The PDK used here is ASAP7 with modified .lib files: the timing, capacitance and power values were changed, while the .lef, .gds and wire RC files are unchanged. All results below are for the modified .lib, and differ from what the original PDK gives.

### src/rtl/turfio_cout_tx.sv
// COUT link transmitter: frames 32-bit response words into 8 nibbles (MSB first),
// fills with idle words, sends a training pattern on request and realigns on sync.
module turfio_cout_tx #(
    parameter logic [31:0] IDLE_WORD     = 32'h0000_0000,
    parameter logic [31:0] TRAIN_PATTERN = 32'hA55A_6996,
    parameter int          COUNT_WIDTH   = 16
) (
    input  logic                   rxclk_i,
    input  logic                   rst_i,
    input  logic                   train_en_i,
    input  logic                   sync_i,
    input  logic [31:0]            s_tdata,
    input  logic                   s_tvalid,
    output logic                   s_tready,
    output logic [3:0]             cout_data_o,
    output logic                   frame_start_o,
    output logic                   sync_err_o,
    input  logic                   sync_err_clr_i,
    output logic [COUNT_WIDTH-1:0] word_count_o
);

    logic [2:0]             cnt_q, cnt_d;
    logic [31:0]            shreg_q, shreg_d;
    logic                   frame_start_q, frame_start_d;
    logic                   sync_err_q, sync_err_d;
    logic [COUNT_WIDTH-1:0] word_count_q, word_count_d;
    logic                   boundary_s;
    logic                   handshake_s;

    assign boundary_s    = (cnt_q == 3'd7);
    assign s_tready      = boundary_s && !train_en_i && !rst_i;
    assign handshake_s   = s_tready && s_tvalid;
    assign cout_data_o   = shreg_q[31:28];
    assign frame_start_o = frame_start_q;
    assign sync_err_o    = sync_err_q;
    assign word_count_o  = word_count_q;

    // Next-state: phase counter with sync realignment, frame load/shift, counters.
    always_comb begin
        cnt_d         = cnt_q + 3'd1;
        sync_err_d    = sync_err_q;
        shreg_d       = {shreg_q[27:0], 4'h0};
        frame_start_d = boundary_s;
        word_count_d  = word_count_q;

        // An off-boundary sync forces the next cycle to be a boundary; set beats clear.
        if (sync_i && (cnt_q != 3'd6)) begin
            cnt_d      = 3'd7;
            sync_err_d = 1'b1;
        end else if (sync_err_clr_i) begin
            sync_err_d = 1'b0;
        end else begin
            sync_err_d = sync_err_q;
        end

        if (boundary_s) begin
            if (train_en_i) begin
                shreg_d = TRAIN_PATTERN;
            end else if (s_tvalid) begin
                shreg_d = s_tdata;
            end else begin
                shreg_d = IDLE_WORD;
            end
        end else begin
            shreg_d = {shreg_q[27:0], 4'h0};
        end

        if (handshake_s) begin
            word_count_d = word_count_q + {{(COUNT_WIDTH-1){1'b0}}, 1'b1};
        end else begin
            word_count_d = word_count_q;
        end
    end

    // State registers with synchronous reset; first cycle after reset is a boundary.
    always_ff @(posedge rxclk_i) begin
        if (rst_i) begin
            cnt_q         <= 3'd7;
            shreg_q       <= IDLE_WORD;
            frame_start_q <= 1'b0;
            sync_err_q    <= 1'b0;
            word_count_q  <= {COUNT_WIDTH{1'b0}};
        end else begin
            cnt_q         <= cnt_d;
            shreg_q       <= shreg_d;
            frame_start_q <= frame_start_d;
            sync_err_q    <= sync_err_d;
            word_count_q  <= word_count_d;
        end
    end

endmodule

### config.mk
export PLATFORM = asap7
export DESIGN_NAME = turfio_cout_tx
export DESIGN_NICKNAME = d
export VERILOG_FILES = /design/src/rtl/turfio_cout_tx.sv
export SDC_FILE = /design/constraint.sdc
export NUM_CORES = 1
export LEC_CHECK = 0
export ABC_CLOCK_PERIOD_IN_PS = 870
export BUFFER_PORTS_ARGS = -buffer_cell BUFx2_ASAP7_75t_R
export CORE_ASPECT_RATIO = 1.75
export CORE_MARGIN = 1.2
export CORE_UTILIZATION = 35
export CORNER = WC
export CTS_CLUSTER_DIAMETER = 30
export DETAILED_ROUTE_END_ITERATION = 10
export GPL_TIMING_DRIVEN = 1
export PLACE_DENSITY = 0.57
export RECOVER_POWER = 25
export SLEW_MARGIN = 20
export SYNTH_ARGS = -nofsm -noshare
export SYNTH_HDL_FRONTEND = slang
export SYNTH_SLANG_ARGS = --single-unit
export WC_NLDM_LIB_FILES = /design/modified/asap7sc7p5t_AO_RVT_SS_nldm_211120.lib /design/modified/asap7sc7p5t_INVBUF_RVT_SS_nldm_220122.lib /design/modified/asap7sc7p5t_OA_RVT_SS_nldm_211120.lib /design/modified/asap7sc7p5t_SIMPLE_RVT_SS_nldm_211120.lib /design/modified/asap7sc7p5t_SEQ_RVT_SS_nldm_220123.lib
### constraint.sdc
# times in ps, capacitances in fF
create_clock -name rxclk_i -period 870 [get_ports rxclk_i]
set_clock_uncertainty 10 [all_clocks]
set_input_delay 0 -clock rxclk_i [delete_from_list [all_inputs] [get_ports rxclk_i]]
set_output_delay 0 -clock rxclk_i [all_outputs]
set_load 1 [all_outputs]
### asap7_excerpts/config.mk
# Some lines of asap7/config.mk
# A value set with ?= is a default, which the design's own settings replace.
export DONT_USE_CELLS          = *x1p*_ASAP7* *xp*_ASAP7*
export DONT_USE_CELLS          += SDF* ICG*
export MIN_ROUTING_LAYER       ?= M2
export MIN_CLK_ROUTING_LAYER   ?= M4
export MAX_ROUTING_LAYER       ?= M7
### asap7_excerpts/tech.lef
# Some lines of asap7/lef/asap7_tech_1x_201209.lef
LAYER M1
  TYPE ROUTING ;
  DIRECTION VERTICAL ;
  PITCH 0.036 ;
  WIDTH 0.018 ;
END M1
LAYER M2
  TYPE ROUTING ;
  DIRECTION HORIZONTAL ;
  WIDTH 0.018 ;
  PITCH 0.045 0.036 ;
END M2
LAYER M3
  TYPE ROUTING ;
  DIRECTION VERTICAL ;
  PITCH 0.036 ;
  WIDTH 0.018 ;
END M3
LAYER M4
  TYPE ROUTING ;
  DIRECTION HORIZONTAL ;
  PITCH 0.048 ;
  WIDTH 0.024 ;
END M4
LAYER M5
  TYPE ROUTING ;
  DIRECTION VERTICAL ;
  PITCH 0.048 ;
  WIDTH 0.024 ;
END M5
LAYER M6
  TYPE ROUTING ;
  DIRECTION HORIZONTAL ;
  PITCH 0.064 ;
  WIDTH 0.032 ;
END M6
LAYER M7
  TYPE ROUTING ;
  DIRECTION VERTICAL ;
  PITCH 0.064 ;
  WIDTH 0.032 ;
  TYPE ROUTING ;
  DIRECTION VERTICAL ;
END M7
# Some lines of asap7/lef/asap7sc7p5t_28_R_1x_220121a.lef
SITE asap7sc7p5t
  CLASS CORE ;
  SIZE 0.054 BY 0.270 ;
END asap7sc7p5t
### asap7_excerpts/setRC.tcl
# Some lines of asap7/setRC.tcl
# Resistance in kohm and capacitance in fF, per um of wire. Final timing uses extracted values instead.
set_layer_rc -layer M2 -resistance 4.62311E-02 -capacitance 1.84542E-01
set_layer_rc -layer M3 -resistance 3.63251E-02 -capacitance 1.53955E-01
set_layer_rc -layer M4 -resistance 2.03083E-02 -capacitance 1.89434E-01
set_layer_rc -layer M5 -resistance 1.93005E-02 -capacitance 1.71593E-01
set_layer_rc -layer M6 -resistance 1.18619E-02 -capacitance 1.76146E-01
set_layer_rc -layer M7 -resistance 1.25311E-02 -capacitance 1.47030E-01
set_wire_rc -signal -resistance 3.23151E-02 -capacitance 1.73323E-01
set_wire_rc -clock -resistance 5.13971E-02 -capacitance 1.44549E-01
### asap7_excerpts/modified/cells.lib
/* modified .lib: these are not the original PDK's values */
/* Excerpt of the modified library that the flow read. It holds, for a selection of cell families,
   the type with the most instances after synthesis of the first run. It also covers part of the
   worst setup path after layout of the first run. Delay tables are given for some arcs of that
   path, cut to the rows and columns near its slews and loads. Where several tables fit an arc's
   edges, the slowest sets its delay; tables that set no delay on this path are left out. Further
   tables are examples, with their first few index points only. Units and nominal conditions, the
   same in each file, are given once. Other cells, attributes and tables are omitted. */
/* /design/modified/asap7sc7p5t_AO_RVT_SS_nldm_211120.lib (modified) */
library (asap7sc7p5t_AO_RVT_SS_nldm_211120) {
  delay_model : table_lookup;
  capacitive_load_unit (1,ff);
  leakage_power_unit : "1pW";
  time_unit : "1ps";
  voltage_unit : "1V";
  nom_voltage : 0.63;
  lu_table_template (delay_template_7x7_x1) {
    variable_1 : input_net_transition;
    variable_2 : total_output_net_capacitance;
  }
  power_lut_template (power_template_7x7_x1) {
    variable_1 : input_transition_time;
    variable_2 : total_output_net_capacitance;
  }
  cell (AO21x1_ASAP7_75t_R) {
    area : 0.08748;
    leakage_power () {
      value : 1643.44;
    }
    pin (Y) {
      direction : output;
      function : "(A1 * A2) + (B)";
      internal_power () {
        related_pin : "B";
        when : "(!A1 * !A2)";
        rise_power (power_template_7x7_x1) {
          index_1 ("5, 10");
          index_2 ("0.72, 1.44, 2.88");
          values ( \
            "0.0891728, 0.0920981, 0.0943337", \
            "0.0865898, 0.0896282, 0.0920751" \
          );
        }
      }
    }
    pin (A1) {
      direction : input;
      capacitance : 0.565957;
    }
    pin (A2) {
      direction : input;
      capacitance : 0.581077;
    }
    pin (B) {
      direction : input;
      capacitance : 0.582055;
    }
  }
  cell (AO32x1_ASAP7_75t_R) {
    area : 0.11664;
    pin (Y) {
      direction : output;
      function : "(A1 * A2 * A3) + (B1 * B2)";
      timing () {
        related_pin : "B1";
        timing_sense : positive_unate;
        timing_type : combinational;
        when : "(A1 * A2 * !A3 * B2)";
        cell_rise (delay_template_7x7_x1) {
          index_1 ("80, 160, 320");
          index_2 ("0.72, 1.44");
          values ( \
            "75.8046, 84.6407", \
            "95.9859, 105.326", \
            "123.471, 133.912" \
          );
        }
      }
    }
    pin (A1) {
      direction : input;
      capacitance : 0.513676;
    }
    pin (A2) {
      direction : input;
      capacitance : 0.421139;
    }
    pin (A3) {
      direction : input;
      capacitance : 0.474269;
    }
    pin (B1) {
      direction : input;
      capacitance : 0.456931;
    }
    pin (B2) {
      direction : input;
      capacitance : 0.410403;
    }
  }
}
/* /design/modified/asap7sc7p5t_INVBUF_RVT_SS_nldm_220122.lib (modified) */
library (asap7sc7p5t_INVBUF_RVT_SS_nldm_211120) {
  lu_table_template (delay_template_7x7_x1) {
    variable_1 : input_net_transition;
    variable_2 : total_output_net_capacitance;
  }
  power_lut_template (power_template_7x7_x1) {
    variable_1 : input_transition_time;
    variable_2 : total_output_net_capacitance;
  }
  cell (BUFx2_ASAP7_75t_R) {
    area : 0.0729;
    leakage_power () {
      value : 1999.05;
    }
    pin (Y) {
      direction : output;
      function : "A";
      timing () {
        related_pin : "A";
        timing_sense : positive_unate;
        timing_type : combinational;
        cell_rise (delay_template_7x7_x1) {
          index_1 ("20, 40, 80");
          index_2 ("1.44, 2.88");
          values ( \
            "34.6805, 40.7977", \
            "42.5743, 48.7152", \
            "54.3965, 60.7103" \
          );
        }
      }
    }
    pin (A) {
      direction : input;
      capacitance : 0.734425;
    }
  }
  cell (INVx1_ASAP7_75t_R) {
    area : 0.04374;
    leakage_power () {
      value : 1096.09;
    }
    pin (Y) {
      direction : output;
      function : "!A";
      timing () {
        related_pin : "A";
        timing_sense : negative_unate;
        timing_type : combinational;
        cell_rise (delay_template_7x7_x1) {
          index_1 ("5, 10");
          index_2 ("0.72, 1.44, 2.88");
          values ( \
            "16.3944, 24.1284, 39.3999", \
            "19.3141, 27.1014, 42.3903" \
          );
        }
      }
      internal_power () {
        related_pin : "A";
        rise_power (power_template_7x7_x1) {
          index_1 ("5, 10, 20");
          index_2 ("0.72, 1.44, 2.88");
          values ( \
            "0.0757439, 0.0769132, 0.0777445", \
            "0.0735787, 0.0752454, 0.0762252", \
            "0.0710977, 0.07225, 0.0734779" \
          );
        }
      }
    }
    pin (A) {
      direction : input;
      capacitance : 0.590341;
    }
  }
}
/* /design/modified/asap7sc7p5t_OA_RVT_SS_nldm_211120.lib (modified) */
library (asap7sc7p5t_OA_RVT_SS_nldm_211120) {
  lu_table_template (delay_template_7x7_x1) {
    variable_1 : input_net_transition;
    variable_2 : total_output_net_capacitance;
  }
  cell (OAI21x1_ASAP7_75t_R) {
    area : 0.11664;
    leakage_power () {
      value : 2100.13;
    }
    pin (Y) {
      direction : output;
      function : "(!A1 * !A2) + (!B)";
      timing () {
        related_pin : "A1";
        timing_sense : negative_unate;
        timing_type : combinational;
        cell_rise (delay_template_7x7_x1) {
          index_1 ("5, 10, 20");
          index_2 ("0.72, 1.44, 2.88");
          values ( \
            "18.739, 24.5375, 35.9564", \
            "20.4884, 26.2594, 37.7604", \
            "24.24, 30.0255, 41.5476" \
          );
        }
      }
    }
    pin (A1) {
      direction : input;
      capacitance : 1.13106;
    }
    pin (A2) {
      direction : input;
      capacitance : 0.961804;
    }
    pin (B) {
      direction : input;
      capacitance : 1.28432;
    }
  }
}
/* /design/modified/asap7sc7p5t_SIMPLE_RVT_SS_nldm_211120.lib (modified) */
library (asap7sc7p5t_SIMPLE_RVT_SS_nldm_211120) {
  lu_table_template (delay_template_7x7_x1) {
    variable_1 : input_net_transition;
    variable_2 : total_output_net_capacitance;
  }
  cell (AND2x2_ASAP7_75t_R) {
    area : 0.08748;
    leakage_power () {
      value : 3432.86;
    }
    pin (Y) {
      direction : output;
      function : "(A * B)";
      timing () {
        related_pin : "A";
        timing_sense : positive_unate;
        timing_type : combinational;
        cell_rise (delay_template_7x7_x1) {
          index_1 ("5, 10, 20");
          index_2 ("1.44, 2.88, 5.76");
          values ( \
            "39.3809, 47.2772, 61.185", \
            "41.3654, 49.2578, 63.1754", \
            "45.0111, 52.8789, 66.7921" \
          );
        }
      }
    }
    pin (A) {
      direction : input;
      capacitance : 0.599645;
    }
    pin (B) {
      direction : input;
      capacitance : 0.65712;
    }
  }
  cell (NAND2x1_ASAP7_75t_R) {
    area : 0.08748;
    leakage_power () {
      value : 1019.9;
    }
    pin (Y) {
      direction : output;
      function : "(!A) + (!B)";
      timing () {
        related_pin : "A";
        timing_sense : negative_unate;
        timing_type : combinational;
        cell_rise (delay_template_7x7_x1) {
          index_1 ("5, 10");
          index_2 ("0.72, 1.44");
          values ( \
            "15.5491, 20.4795", \
            "17.257, 22.2298" \
          );
        }
      }
    }
    pin (A) {
      direction : input;
      capacitance : 1.23012;
    }
    pin (B) {
      direction : input;
      capacitance : 1.22951;
    }
  }
  cell (NOR3x2_ASAP7_75t_R) {
    area : 0.2916;
    leakage_power () {
      value : 3249.79;
    }
    pin (Y) {
      direction : output;
      function : "(!A * !B * !C)";
      timing () {
        related_pin : "C";
        timing_sense : negative_unate;
        timing_type : combinational;
        cell_rise (delay_template_7x7_x1) {
          index_1 ("80, 160, 320");
          index_2 ("11.52, 23.04");
          values ( \
            "114.297, 178.048", \
            "132.181, 201.409", \
            "153.356, 235.238" \
          );
        }
      }
    }
    pin (A) {
      direction : input;
      capacitance : 3.75516;
    }
    pin (B) {
      direction : input;
      capacitance : 3.65518;
    }
    pin (C) {
      direction : input;
      capacitance : 3.36031;
    }
  }
  cell (OR3x1_ASAP7_75t_R) {
    area : 0.08748;
    leakage_power () {
      value : 1285.86;
    }
    pin (Y) {
      direction : output;
      function : "(A) + (B) + (C)";
    }
    pin (A) {
      direction : input;
      capacitance : 0.669998;
    }
    pin (B) {
      direction : input;
      capacitance : 0.623302;
    }
    pin (C) {
      direction : input;
      capacitance : 0.623937;
    }
  }
  cell (OR4x1_ASAP7_75t_R) {
    area : 0.10206;
    pin (Y) {
      direction : output;
      function : "(A) + (B) + (C) + (D)";
      timing () {
        related_pin : "A";
        timing_sense : positive_unate;
        timing_type : combinational;
        cell_fall (delay_template_7x7_x1) {
          index_1 ("80, 160");
          index_2 ("5.76, 11.52, 23.04");
          values ( \
            "104.753, 135.574, 194.142", \
            "120.515, 152.188, 211.002" \
          );
        }
      }
    }
    pin (A) {
      direction : input;
      capacitance : 0.675865;
    }
    pin (B) {
      direction : input;
      capacitance : 0.622054;
    }
    pin (C) {
      direction : input;
      capacitance : 0.617141;
    }
    pin (D) {
      direction : input;
      capacitance : 0.640434;
    }
  }
  cell (XNOR2x2_ASAP7_75t_R) {
    area : 0.16038;
    leakage_power () {
      value : 3148.76;
    }
    pin (Y) {
      direction : output;
      function : "(A * B) + (!A * !B)";
      timing () {
        related_pin : "A";
        timing_sense : positive_unate;
        timing_type : combinational;
        when : "B";
        cell_rise (delay_template_7x7_x1) {
          index_1 ("5, 10, 20");
          index_2 ("1.44, 2.88, 5.76");
          values ( \
            "30.2923, 35.8828, 45.5422", \
            "31.5495, 37.1419, 46.8022", \
            "34.0272, 39.6094, 49.2727" \
          );
        }
      }
    }
    pin (A) {
      direction : input;
      capacitance : 0.911213;
    }
    pin (B) {
      direction : input;
      capacitance : 0.867379;
    }
  }
}
/* /design/modified/asap7sc7p5t_SEQ_RVT_SS_nldm_220123.lib (modified) */
library (asap7sc7p5t_SEQ_RVT_SS_nldm_220123) {
  lu_table_template (delay_template_7x7) {
    variable_1 : input_net_transition;
    variable_2 : total_output_net_capacitance;
  }
  power_lut_template (passive_power_template_7x1) {
    variable_1 : input_transition_time;
  }
  cell (DFFHQNx1_ASAP7_75t_R) {
    area : 0.2916;
    leakage_power () {
      value : 3085.28;
    }
    pin (QN) {
      direction : output;
      function : "IQN";
      timing () {
        related_pin : "CLK";
        timing_sense : non_unate;
        timing_type : rising_edge;
        cell_fall (delay_template_7x7) {
          index_1 ("40, 80");
          index_2 ("1.44, 2.88, 5.76, 11.52");
          values ( \
            "109.198, 125.161, 148.409, 186.467", \
            "122.167, 138.124, 161.369, 199.441" \
          );
        }
      }
    }
    pin (CLK) {
      direction : input;
      capacitance : 0.473436;
      internal_power () {
        when : "(!D * !QN)";
        fall_power (passive_power_template_7x1) {
          index_1 ("5, 10, 20");
          values ( \
            "0.509971, 0.507595, 0.502965" \
          );
        }
      }
    }
    pin (D) {
      direction : input;
      capacitance : 0.55621;
    }
    ff (IQN,IQNN) {
      clocked_on : "CLK";
      next_state : "!D";
    }
  }
}
Results with the modified .lib:
-- Word-level counts from Yosys, hierarchy flattened
Cells that the tools add are included.
Widths: inputs -> output; s select.
- register bits after elaboration: 53
- bits in latches: 0
- ROM bits: 0
- memories kept: 0
- output and inout bits: 23
- bits in writable memories: 0
- equal/unequal tests: 2
- reduce and logical (&&, ||, !) cells: 10
- div/mod/pow operators: 0
- $lt $le $gt $ge: 0
- add/subtract/negate cells: 2
- multiply operators: 0
- bitwise operators: 2
- shifts and indexed selects: 0
- multiplexer cells: 5
- operator list (operator ; count):
    $mux 32 ; 3
    $add 16x1->16 const B ; 1
    $logic_and 1x1->1 ; 4
    $reduce_or 2->1 ; 2
    $reduce_or 4->1 ; 1
    $add 3x1->3 const B ; 1
    $eq 3x3->1 const B ; 1
    $ne 3x3->1 const B ; 1
    $logic_not 1->1 ; 2
    $mux 1 ; 2
    $not 1->1 ; 2
    $reduce_bool 2->1 ; 1

-- Longest topological paths before layout
Gate-level depths: netlist of the first run.
- depth after elaboration: 4
- mapped depth: 6

-- Worst setup path after synthesis of the first run
Ideal clock, no wire load.
- path type: reg2reg
- start point: register cnt_q[0]
- end point: register word_count_q[13], in the netlist word_count_o[13]
- period minus slack after synthesis: 513.0 ps
- arrival time: 466.4 ps
- slack: 357.0 ps
- buffers on the path: 2
- required time: 823.4 ps
- stages on the path, launching flop included: 7
- path through: DFFHQNx1 OR4x1 BUFx6f OR5x1 BUFx6f OAI21x1 AND3x2
- longest elaborated chain between the ends: 4
- RTL lines (item ; RTL line ; source):
    start: declaration ; 22 ; logic [2:0] cnt_q, cnt_d;
    start signal: assignment ; 84 ; cnt_q <= cnt_d;
    $eq 3x3->1 ; 30 ; assign boundary_s = (cnt_q == 3'd7);
    $logic_and 1x1->1 (2 in a row) ; 31 ; assign s_tready = boundary_s && !train_en_i && !rst_i;
    $logic_and 1x1->1 ; 32 ; assign handshake_s = s_tready && s_tvalid;
    end signal: assignment ; 82 ; word_count_q <= {COUNT_WIDTH{1'b0}};
    end signal: assignment ; 88 ; word_count_q <= word_count_d;
    end: declaration ; 26 ; logic [COUNT_WIDTH-1:0] word_count_q, word_count_d;
Every way passes these cells.
A chain may end at the register's enable or synchronous reset.

-- Final worst setup path of the first run
- start point: register cnt_q[0]
- end point: register shreg_q[5]
- longest elaborated chain between the ends: 2
- RTL lines (item ; RTL line ; source):
    $eq 3x3->1 ; 30 ;
    $mux 32 ; 56 ; if (boundary_s) begin
    end signal: assignment ; 85 ; shreg_q <= shreg_d;
    end: declaration ; 23 ; logic [31:0] shreg_q, shreg_d;
Every way passes these cells.

-- Cells and area after synthesis of the first run, for the excerpt's cell types
- instances and area (cell ; count ; area of all instances (um2)):
    DFFHQNx1 ; 53 ; 15.455
    INVx1 ; 53 ; 2.318
    AO21x1 ; 18 ; 1.575
    BUFx2 ; 15 ; 1.094
    AO32x1 ; 14 ; 1.633
    OR3x1 ; 14 ; 1.225
    AND2x2 ; 12 ; 1.050
    OAI21x1 ; 8 ; 0.933
    XNOR2x2 ; 5 ; 0.802
    OR4x1 ; 3 ; 0.306
    NAND2x1 ; 2 ; 0.175
    NOR3x2 ; 1 ; 0.292
    types not in the excerpt (13) ; 46 ; 5.307
    all cells ; 244 ; 32.163

-- Cell delays on the worst setup path of the routed design of the first run
Loads are pin plus wire capacitance. Wire resistance can move a delay away from a plain table lookup.
- path type: reg2reg
- launch clock arrival: 106.1 ps
- arcs (cell ; timing arc ; edge in and out ; wire delay to the input (ps) ; input slew (ps) ; fanout ; output load (fF) ; arc delay (ps) ; output arrival (ps)):
    DFFHQNx1 ; CLK to QN ; rise to fall ; 0.0 ; 55.1 ; 7 ; 5.58 ; 151.7 ; 257.7
    OR4x1 ; A to Y ; fall to fall ; 0.3 ; 99.9 ; 8 ; 8.78 ; 124.6 ; 382.6
    NOR3x2 ; C to Y ; fall to rise ; 0.6 ; 111.4 ; 18 ; 12.07 ; 123.5 ; 506.7
    AO32x1 ; B1 to Y ; rise to rise ; 1.3 ; 206.2 ; 1 ; 0.90 ; 106.3 ; 614.3
    BUFx2 ; A to Y ; rise to rise ; 0.1 ; 42.0 ; 1 ; 0.90 ; 40.8 ; 655.2
- arrival time: 655.3 ps
- required time: 942.5 ps
- slack: 287.2 ps

Results with the modified .lib:
==> results of run 1 <==
-- worst max-delay path, cell delays in order (launching register included) --
cell,delay (ps)
DFFHQNx1,152
OR4x1,125
NOR3x2,123
AO32x1,106
BUFx2,41
-- final cells by class --
type                    instances  area, um^2
clock buffers                   6       0.627
clock inverters                 2       0.146
fillers                       493        44.0
inverters                      56        2.49
multi-input cells             118        12.8
flip-flops and latches         53        15.5
well taps                      92        2.68
repair buffers                150        10.9
-- registers in the layout, indices dropped and copies added (netlist names) --
name,count
shreg_q,32
word_count_o,16
cnt_q,3
frame_start_o,1
sync_err_o,1
-- Yosys cell counts (all sizes together) --
master / number
OR2: 4
INV: 56
AND2: 12
AO32: 14
AOI21: 1
OR5: 7
DFFHQN: 53
BUF: 17
XOR2: 1
OAI21: 8
AND3: 9
NAND2: 2
AO22: 15
AO21: 18
NOR3: 1
OR3: 14
OR4: 6
XNOR2: 6
-- cells in the final DEF, fill, tap and decap left out, drive strengths merged --
cell,instances
XOR2,1
AND3,9
NOR3,1
AO22,15
OR4,6
AND2,12
AO32,14
OR5,7
BUF,156
AOI21,1
NAND2,2
OR3,14
OR2,4
OAI21,8
XNOR2,6
AO21,18
DFFHQN,53
INV,58
-- power by group --
group / internal [uW] / leakage (uW) / switching [uW]
logic: 9.50 / 0.449 / 8.19
clock network: 9.09 / 0.0140 / 19.6
registers: 68.1 / 0.140 / 1.20
total: 86.7 / 0.603 / 29.0
-- repair_timing --
| action | in CTS | in global routing |
|---|---|---|
| hold buffers | 89 | 0 |
| setup endpoints to repair | 0 | 0 |
| hold endpoints to repair | 37 | 0 |
-- per-layer routing --
metal  GRT usage  vias to the layer above  share of wire
M1             -                     1092              -
M5        0.0234                        0          0.049
M6             0                        0              0
M7             0                        -              0
M4        0.0249                       38          0.068
M2         0.105                     1371           0.33
M3         0.142                      112           0.55
-- through the flow --
stage | hold slack [ps] | cell area (um^2) | std cells | total power (uW)
floorplan | -18.7 | 32.2 | 244 | 81.7
global placement | 40.1 | 37.9 | 380 | 85.2
detailed placement | 41.2 | 37.9 | 380 | 85.2
CTS | 10.2 | 45.2 | 477 | 116
global route | 11.4 | 45.2 | 477 | 119
finish | 13.5 | 45.2 | 477 | 116
-- worst max-delay path by stage --
stage | from | end | cells past startpoint | slack (ps)
after CTS | cnt_q[0] | shreg_q[15] | 4 | 292
final | cnt_q[0] | shreg_q[5] | 4 | 287
after global routing | cnt_q[0] | shreg_q[5] | 4 | 262
after detailed placement | cnt_q[0] | word_count_o[1] | 4 | 311
after global placement | cnt_q[0] | word_count_o[1] | 4 | 316
after floorplan | cnt_q[0] | word_count_o[13] | 6 | 357
-- cell families after synthesis --
family / after synthesis / share of synthesized area
buffers and inverters: 73 / 0.121
AOI/OAI and AO/OA: 56 / 0.194
and+or+nand+nor: 55 / 0.170
DFF: 53 / 0.481
xor gates and xnor gates: 7 / 0.0354
==> metrics.md, run 1 <==
| Metric | Value |
|---|---|
| Outcome | `finished, final reports clean` |
| 1st-iter DRT viols | `20` |
| Worst Hold Path EP | `shreg_q[25]` |
| Root buf cell | `BUFx4` |
| Syn_nets | `282` |
| Vias per cell | `5.48` |
| Clock Tree Buf Depth | `2` |
| Hold path cells | `5` |
| CP endpoint kind | `flip-flop` |
| Mapped cell area | `32.2 um^2` |
| Utilization after layout | `0.506` |
| Num CTS Buffers | `5` |
| Largest net degree at the start of global routing | `25` |
| Port bufs | `60` |
| Initial Util | `0.361` |
| Placed wire-length estimate | `488 um` |
| TritonCTS clock tree | `built` |
| Final Cycle Share | `0.670` |
| GRT Residual Overflow | `0` |
| Per-cell routed wire length | `1.47 um` |
| Yosys top cell area share | `0.481` |
| Die height | `15.1 um` |
| Fmax | `1720 MHz` |
| Synth Area per Inst | `0.132 um^2` |
| Critical Path Fanout Max | `18` |
| Synthesis-to-layout area growth | `40.4%` |
| Final ANT Viol Nets | `0` |
| Post-CTS Setup Repair Bufs | `0` |
| Yosys top cell by area | `DFFHQNx1` |
| Synthesized flop and latch total | `53` |
| Detailed Routing Iterations Pass 1 | `3` |
| Routed wl M4 | `48 um` |
| Pins Over Slew Limit | `0` |
| Hold path startpoint | `s_tdata[25]` |
| CTS-repair resized insts | `0` |
| Relative slew slack | `0.355` |
| CTS clock-pin slew for the worst setup and hold paths | `55 ps` |
| Worst R2R End | `shreg_q[5]` |
| Worst-Margin Slew | `206 ps` |
| CP required | `942 ps` |
| H-Tree Depth | `2` |
| Pwr dens | `2570 nW/um^2` |
| Ys Warns | `1` |
| Vias | `2613` |
| RSZ-0062 raised after global routing | `no` |
| Vias in the first global route | `2685` |
| Fin. Hold Viols | `0` |
| Arr. time, crit path | `655 ps` |
| Total I/O pin count | `61` |
| Netlist cell types | `25` |
| Synth Instances | `244` |
| Final RePlAce weighted congestion | `0.517` |
| Leakage | `0.603 uW` |
| Dpl ws | `311 ps` |
| M2 WL | `229 um` |
| Reg2Reg Setup Slack | `287 ps` |
| Area contributors post-synth | `DFFHQNx1 48%, INVx1 7.2%, AO22x1 6.1%` |
| DR WL M3 | `389 um` |
| # rows | `46` |
| Hold crit path type | `in2reg` |
| R2R Path Start | `cnt_q[0]` |
| VDD IR max | `0.000793 V` |
| First-pass GRT wire length | `1150 um` |
| Global-route usage over all layers | `0.0615` |
| Ant diodes | `0` |
| NumNets Final | `422` |
| Sequential area share after synthesis | `0.481` |
| Share of layout cells above drive strength 1 | `0.501` |
| CTS Sinks | `53` |
| DIE AREA | `145 um^2` |
| Die W | `9.65 um` |
| Core Box Area | `89.2 um^2` |
| Final setup fails | `0` |
| Max-cap viol count | `0` |
| Drt drc | `0` |
| CP Launch Type | `flip-flop` |
| Kind of critical path | `reg2reg` |
| R2R cell count | `4` |
| Final TNS setup | `0 ps` |
| Minimum clock period | `583 ps` |
| Worst Setup Slack, final | `287 ps` |
| Worst-Skew Late Latency | `106 ps` |
| Routed Wire Length | `701 um` |
(Power assumes the default switching activity.)
==> run 2: changes to the inputs <==
--- a/config.mk
+++ b/config.mk
@@ -5,7 +5,7 @@
 export SDC_FILE = /design/constraint.sdc
 export NUM_CORES = 1
 export LEC_CHECK = 0
-export ABC_CLOCK_PERIOD_IN_PS = 870
+export ABC_CLOCK_PERIOD_IN_PS = 510
 export BUFFER_PORTS_ARGS = -buffer_cell BUFx2_ASAP7_75t_R
 export CORE_ASPECT_RATIO = 1.75
 export CORE_MARGIN = 1.2
@@ -14,7 +14,7 @@
 export CTS_CLUSTER_DIAMETER = 30
 export DETAILED_ROUTE_END_ITERATION = 10
 export GPL_TIMING_DRIVEN = 1
-export PLACE_DENSITY = 0.57
+export PLACE_DENSITY = 0.6
 export RECOVER_POWER = 25
 export SLEW_MARGIN = 20
 export SYNTH_ARGS = -nofsm -noshare
==> constraint.sdc (replaced) <==
# times in ps, capacitances in fF
create_clock -name rxclk_i -period 510 [get_ports rxclk_i]
set_clock_uncertainty 10 [all_clocks]
set_input_delay 0 -clock rxclk_i [delete_from_list [all_inputs] [get_ports rxclk_i]]
set_output_delay 0 -clock rxclk_i [all_outputs]
set_load 1 [all_outputs]
Results with the modified .lib:
==> metrics.md, run 2 (synthesized netlist as in run 1, its figures left out) <==
| Metric | Value |
|---|---|
| Total I/O pin count | `61 (unchanged)` |
| GRT Residual Overflow | `0 (unchanged)` |
| Leakage | `0.613 uW (+1.6%)` |
| Critical Path Fanout Max | `4 (-14)` |
| Worst-path cell chain | `OR4x1, BUFx2, OR5x2, OAI21x1, AND3x1` |
| NumNets Final | `435 (+3.1%)` |
| R2R cell count | `5 (+1)` |
| Placed wire-length estimate | `484 um (-0.76%)` |
| Pins Over Slew Limit | `0 (unchanged)` |
| Clock Tree Buf Depth | `2 (unchanged)` |
| Die height | `15.1 um (unchanged)` |
| Port bufs | `60 (unchanged)` |
| Largest register by flop count | `shreg_q` |
| Placed Cells | `394 (+3.7%)` |
| CTS clock-pin slew for the worst setup and hold paths | `52 ps (-3 ps)` |
| Pwr dens | `4240 nW/um^2 (+65%)` |
| Hold path startpoint | `sync_err_clr_i` |
| Ant diodes | `0 (unchanged)` |
| Worst path bufs/invs | `1 (unchanged)` |
| CTS Sinks | `53 (unchanged)` |
| Largest register FFs | `32 (unchanged)` |
| Minimum clock period | `490 ps (-92.7 ps)` |
| DIE AREA | `145 um^2 (unchanged)` |
| CP endpoint kind | `flip-flop` |
| CP required | `578 ps (-365 ps)` |
| Arr. time, crit path | `558 ps (-98 ps)` |
| Hold path cells | `5 (unchanged)` |
| Synthesis-to-layout area growth | `43.7%` |
| Reg2Reg Setup Slack | `20 ps (-267 ps)` |
| Vias | `2629 (+0.61%)` |
| Detailed Routing Iterations Pass 1 | `4 (+1)` |
| Die W | `9.65 um (unchanged)` |
| Initial Util | `0.361 (unchanged)` |
| Vias per cell | `5.37 (-2.1%)` |
| Share of layout cells above drive strength 1 | `0.518 (+0.0163)` |
| RSZ-0062 raised after global routing | `no` |
| H-Tree Depth | `2 (unchanged)` |
| Core Box Area | `89.2 um^2 (unchanged)` |
| Largest net degree at the start of global routing | `31 (+24%)` |
| # rows | `46 (unchanged)` |
| DR WL M3 | `378 um (-2.8%)` |
| Non-filler instance count after layout | `490 (+2.7%)` |
| Routed Wire Length | `686 um (-2.1%)` |
| Most frequent cells in the layout | `160 x BUFx2, 54 x INVx1, 53 x DFFHQNx1` |
| 1st-iter DRT viols | `26 (+30%)` |
| Worst-Skew Late Latency | `105 ps (about the same)` |
| Worst path top cell family by delay | `simple AND/OR/NAND/NOR gates` |
| Hold crit path type | `in2reg` |
| Final Cycle Share | `0.961 (+0.291)` |
| Final RePlAce weighted congestion | `0.511 (-1.1%)` |
| CP Launch Type | `flip-flop` |
| Final setup fails | `0 (unchanged)` |
| Fmax | `2040 MHz (+19%)` |
| M2 WL | `217 um (-5.2%)` |
| Final ANT Viol Nets | `0 (unchanged)` |
| Root buf cell | `BUFx4` |
| Worst R2R End | `word_count_o[6]` |
| Max-cap viol count | `0 (unchanged)` |
| Fin. Hold Viols | `0 (unchanged)` |
| Outcome | `finished, final reports clean` |
| Global-route usage over all layers | `0.0607 (-0.000793)` |
| R2R Path Start | `cnt_q[0]` |
| First-pass GRT wire length | `1130 um (-1.7%)` |
| Final TNS setup | `0 ps (unchanged)` |
| Routed wl M4 | `58 um (+21%)` |
| Critical path's slowest cell | `DFFHQNx1` |
| Commonest non-fill, non-tap cell in the layout | `BUFx2` |
| Relative slew slack | `0.384 (+0.0290)` |
| Vias in the first global route | `2645 (-1.5%)` |
| Per-cell routed wire length | `1.40 um (-4.7%)` |
| CP max stage delay | `121 ps (-31 ps)` |
| TritonCTS clock tree | `built` |
| Drt drc | `0 (unchanged)` |
| Worst-Margin Slew | `197 ps (-9.29 ps)` |
| Num CTS Buffers | `5 (unchanged)` |
| Kind of critical path | `reg2reg` |
| Worst Hold Path EP | `sync_err_o` |
| VDD IR max | `0.00111 V (+40%)` |
-- run 2: per-stage QoR --
stage	instance area, um^2	utilization	worst slack, ps	hold slack [ps]	total power, uW
after floorplan	32.2	-	1.66	-18.7	139
after global placement	39.1	0.438	35.9	40.8	146
after detailed placement	39.1	0.438	33.2	40.8	146
after CTS	46.2	0.518	9.51	0.733	197
after global routing	46.2	0.518	5.28	3.55	202
final	46.2	0.518	19.8	2.75	196
-- run 2: power breakdown --
group	switching (uW)	leakage [uW]	total, uW	internal [uW]
logic	14.7	0.461	32.3	17.1
registers	1.61	0.140	118	116
clock network	31.4	0.0124	46.0	14.6
total	47.7	0.613	196	148
-- run 2: area by class of cell --
cell class | instances | area, um^2
tap | 92 | 2.68
fill | 492 | 43.0
clock buffer | 6 | 0.598
inverter | 56 | 2.49
sequential | 53 | 15.5
clock inverter | 2 | 0.117
multi-input combinational | 118 | 12.8
timing repair buffer | 163 | 12.0
-- run 2: timing repair --
action | CTS | global route
hold buffers | 88 | 0
gates resized for setup | 0 | 2
hold endpoints to repair | 37 | 0
setup buffers | 0 | 0
endpoints found under the setup margin | 0 | 2
-- run 2: worst max path at each step --
stage	to	slack, ps	startpoint	cells after the start
floorplan	word_count_o[13]	2	cnt_q[0]	6
global placement	word_count_o[5]	36	cnt_q[2]	5
detailed placement	word_count_o[6]	33	cnt_q[0]	5
CTS	word_count_o[15]	10	word_count_o[1]	5
global route	word_count_o[15]	5	word_count_o[1]	5
finish	word_count_o[6]	20	cnt_q[0]	5
-- run 2: worst reg2reg max path: stages (launching register included) --
cell	delay, ps
DFFHQNx1	121
OR4x1	87
BUFx2	52
OR5x2	104
OAI21x1	30
AND3x1	58
-- run 2: layer usage --
metal / GRT usage / part of all wire
M2: 0.106 / 0.32
M3: 0.137 / 0.55
M4: 0.0249 / 0.085
M5: 0.0248 / 0.047
M6: 0 / 0
M7: 0 / 0
==> run 3: changes to the inputs <==
--- a/config.mk
+++ b/config.mk
@@ -5,16 +5,16 @@
 export SDC_FILE = /design/constraint.sdc
 export NUM_CORES = 1
 export LEC_CHECK = 0
-export ABC_CLOCK_PERIOD_IN_PS = 510
-export BUFFER_PORTS_ARGS = -buffer_cell BUFx2_ASAP7_75t_R
+export ABC_CLOCK_PERIOD_IN_PS = 570
 export CORE_ASPECT_RATIO = 1.75
 export CORE_MARGIN = 1.2
 export CORE_UTILIZATION = 35
 export CORNER = WC
 export CTS_CLUSTER_DIAMETER = 30
 export DETAILED_ROUTE_END_ITERATION = 10
+export DONT_BUFFER_PORTS = 1
 export GPL_TIMING_DRIVEN = 1
-export PLACE_DENSITY = 0.6
+export PLACE_DENSITY = 0.51
 export RECOVER_POWER = 25
 export SLEW_MARGIN = 20
 export SYNTH_ARGS = -nofsm -noshare
==> constraint.sdc (replaced) <==
# times in ps, capacitances in fF
create_clock -name rxclk_i -period 570 [get_ports rxclk_i]
set_clock_uncertainty 10 [all_clocks]
set_input_delay 0 -clock rxclk_i [delete_from_list [all_inputs] [get_ports rxclk_i]]
set_output_delay 0 -clock rxclk_i [all_outputs]
set_load 1 [all_outputs]
Results with the modified .lib:
==> metrics.md, run 3 (synthesized netlist as in run 1, its figures left out) <==
| Metric | Value |
|---|---|
| Arr. time, crit path | `613 ps (+56 ps)` |
| H-Tree Depth | `2 (unchanged)` |
| DIE AREA | `145 um^2 (unchanged)` |
| Fmax | `1850 MHz (-9.3%)` |
| Pins Over Slew Limit | `0 (unchanged)` |
| Reg2Reg Setup Slack | `30 ps (+10 ps)` |
| # rows | `46 (unchanged)` |
| Root buf cell | `BUFx4` |
| DR WL M3 | `391 um (+3.4%)` |
| Hold buffers post-CTS | `101 (+15%)` |
| TritonCTS clock tree | `built` |
| 1st-iter DRT viols | `60 (+130%)` |
| Relative slew slack | `0.357 (-0.0276)` |
| Largest register by flop count | `shreg_q` |
| Final setup fails | `0 (unchanged)` |
| First-pass GRT wire length | `1160 um (+2.8%)` |
| Final RePlAce weighted congestion | `0.524 (+2.6%)` |
| RSZ-0062 raised after global routing | `no` |
| Per-cell routed wire length | `1.60 um (+14%)` |
| Die height | `15.1 um (unchanged)` |
| CTS Sinks | `53 (unchanged)` |
| Vias in the first global route | `2517 (-4.8%)` |
| Initial Util | `0.361 (unchanged)` |
| Placed wire-length estimate | `480 um (-0.87%)` |
| Critical Path Fanout Max | `16 (+12)` |
| GRT Residual Overflow | `0 (unchanged)` |
| Minimum clock period | `540 ps (+50.2 ps)` |
| Worst Setup Slack, final | `29.7 ps (+9.83 ps)` |
| Routed Wire Length | `738 um (+7.6%)` |
| Total I/O pin count | `61 (unchanged)` |
| Global-route usage over all layers | `0.0635 (+0.00279)` |
| Worst-Margin Slew | `206 ps (+8.84 ps)` |
| Vias per cell | `5.51 (+2.7%)` |
| CTS clock-pin slew for the worst setup and hold paths | `55 ps (+3 ps)` |
| Outcome | `finished, final reports clean` |
| Largest register FFs | `32 (unchanged)` |
| Final TNS setup | `0 ps (unchanged)` |
| Kind of critical path | `reg2reg` |
| VDD IR max | `0.00130 V (+17%)` |
| Post-CTS Setup Repair Bufs | `0 (unchanged)` |
| Leakage | `0.576 uW (-6.0%)` |
| Hold crit path type | `in2reg` |
| Worst-Skew Late Latency | `106 ps (about the same)` |
| Share of layout cells above drive strength 1 | `0.477 (-0.0406)` |
| Drt drc | `0 (unchanged)` |
| Max-cap viol count | `0 (unchanged)` |
| Commonest non-fill, non-tap cell in the layout | `BUFx2` |
| NumNets Final | `406 (-6.7%)` |
| Largest net degree at the start of global routing | `31 (unchanged)` |
| Pwr dens | `4040 nW/um^2 (-4.9%)` |
| Die W | `9.65 um (unchanged)` |
| CP endpoint kind | `flip-flop` |
| Synthesis-to-layout area growth | `36.9%` |
| Port bufs | `0 (-100%)` |
| Most frequent cells in the layout | `134 x BUFx2, 54 x INVx1, 53 x DFFHQNx1` |
| Num CTS Buffers | `5 (unchanged)` |
| Dpl ws | `70.6 ps (+37.4 ps)` |
| Final ANT Viol Nets | `0 (unchanged)` |
| Ant diodes | `0 (unchanged)` |
| Core Box Area | `89.2 um^2 (unchanged)` |
| M2 WL | `248 um (+14%)` |
| Clock Tree Buf Depth | `2 (unchanged)` |
| CP required | `643 ps (+66 ps)` |
| CP Launch Type | `flip-flop` |
| CTS-repair resized insts | `0 (unchanged)` |
| Final Cycle Share | `0.948 (-0.0131)` |
| Routed wl M4 | `60 um (+3.4%)` |
| Detailed Routing Iterations Pass 1 | `4 (unchanged)` |
| Vias | `2539 (-3.4%)` |
| Fin. Hold Viols | `0 (unchanged)` |
==> run 3: cell types whose count changed in the layout (fill, tap and decap cells not counted) <==
| cell | before | now |
|---|---|---|
| INVx3 | 1 | 0 |
| OR5x1 | 2 | 3 |
| BUFx4f | 0 | 1 |
| BUFx6f | 2 | 0 |
| BUFx2 | 160 | 134 |
| BUFx3 | 2 | 0 |
| OR5x2 | 5 | 4 |
| INVx6 | 0 | 1 |
==> run 3: metal layers <==
| metal | global-route usage | share of wire | up-vias |
|---|---|---|---|
| M7 | 0 | 0 | - |
| M6 | 0 | 0 | 0 |
| M5 | 0.0265 | 0.050 | 0 |
| M4 | 0.0237 | 0.081 | 33 |
| M3 | 0.138 | 0.53 | 112 |
| M2 | 0.119 | 0.34 | 1334 |
| M1 | - | - | 1060 |
==> run 3: path summary, 6_finish.rpt <==
path,start,endpoint,cells past startpoint
worst min-delay path,sync_i,cnt_q[2],4
worst max register to register,cnt_q[2],shreg_q[10],5
worst min register to register,word_count_o[11],word_count_o[11],2
worst max-delay path,cnt_q[2],shreg_q[10],5
==> run 3: final cells by class <==
type                    instances  area, um^2
fillers                       461        45.2
flip-flops and latches         53        15.5
multi-input cells             118        12.8
repair buffers                134        9.77
well taps                      92        2.68
inverters                      56        2.49
clock buffers                   6       0.627
clock inverters                 2       0.160
==> run 3: worst max-delay path, stage by stage, from the launching register on <==
cell and delay, ps:
DFFHQNx1 114, OR4x1 116, NOR3x2 60, BUFx2 90, AO32x1 85, BUFx2 40
==> run 3: metrics by stage <==
stage,util,hold WS [ps],power [uW],area (um^2),instances
floorplan,-,-18.7,124,32.2,244
global placement,0.380,-18.0,125,33.9,325
detailed placement,0.380,-17.3,125,33.9,325
CTS,0.472,-81.8,177,42.1,434
global route,0.493,3.79,183,44.0,461
finish,0.493,6.74,178,44.0,461
==> run 3: where the power goes <==
group	internal, uW	total [uW]	leakage (uW)	switching [uW]
Combinational	15.0	28.7	0.422	13.3
Clock	14.0	43.5	0.0146	29.5
Sequential	104	105	0.140	1.44
Total	133	178	0.576	44.3
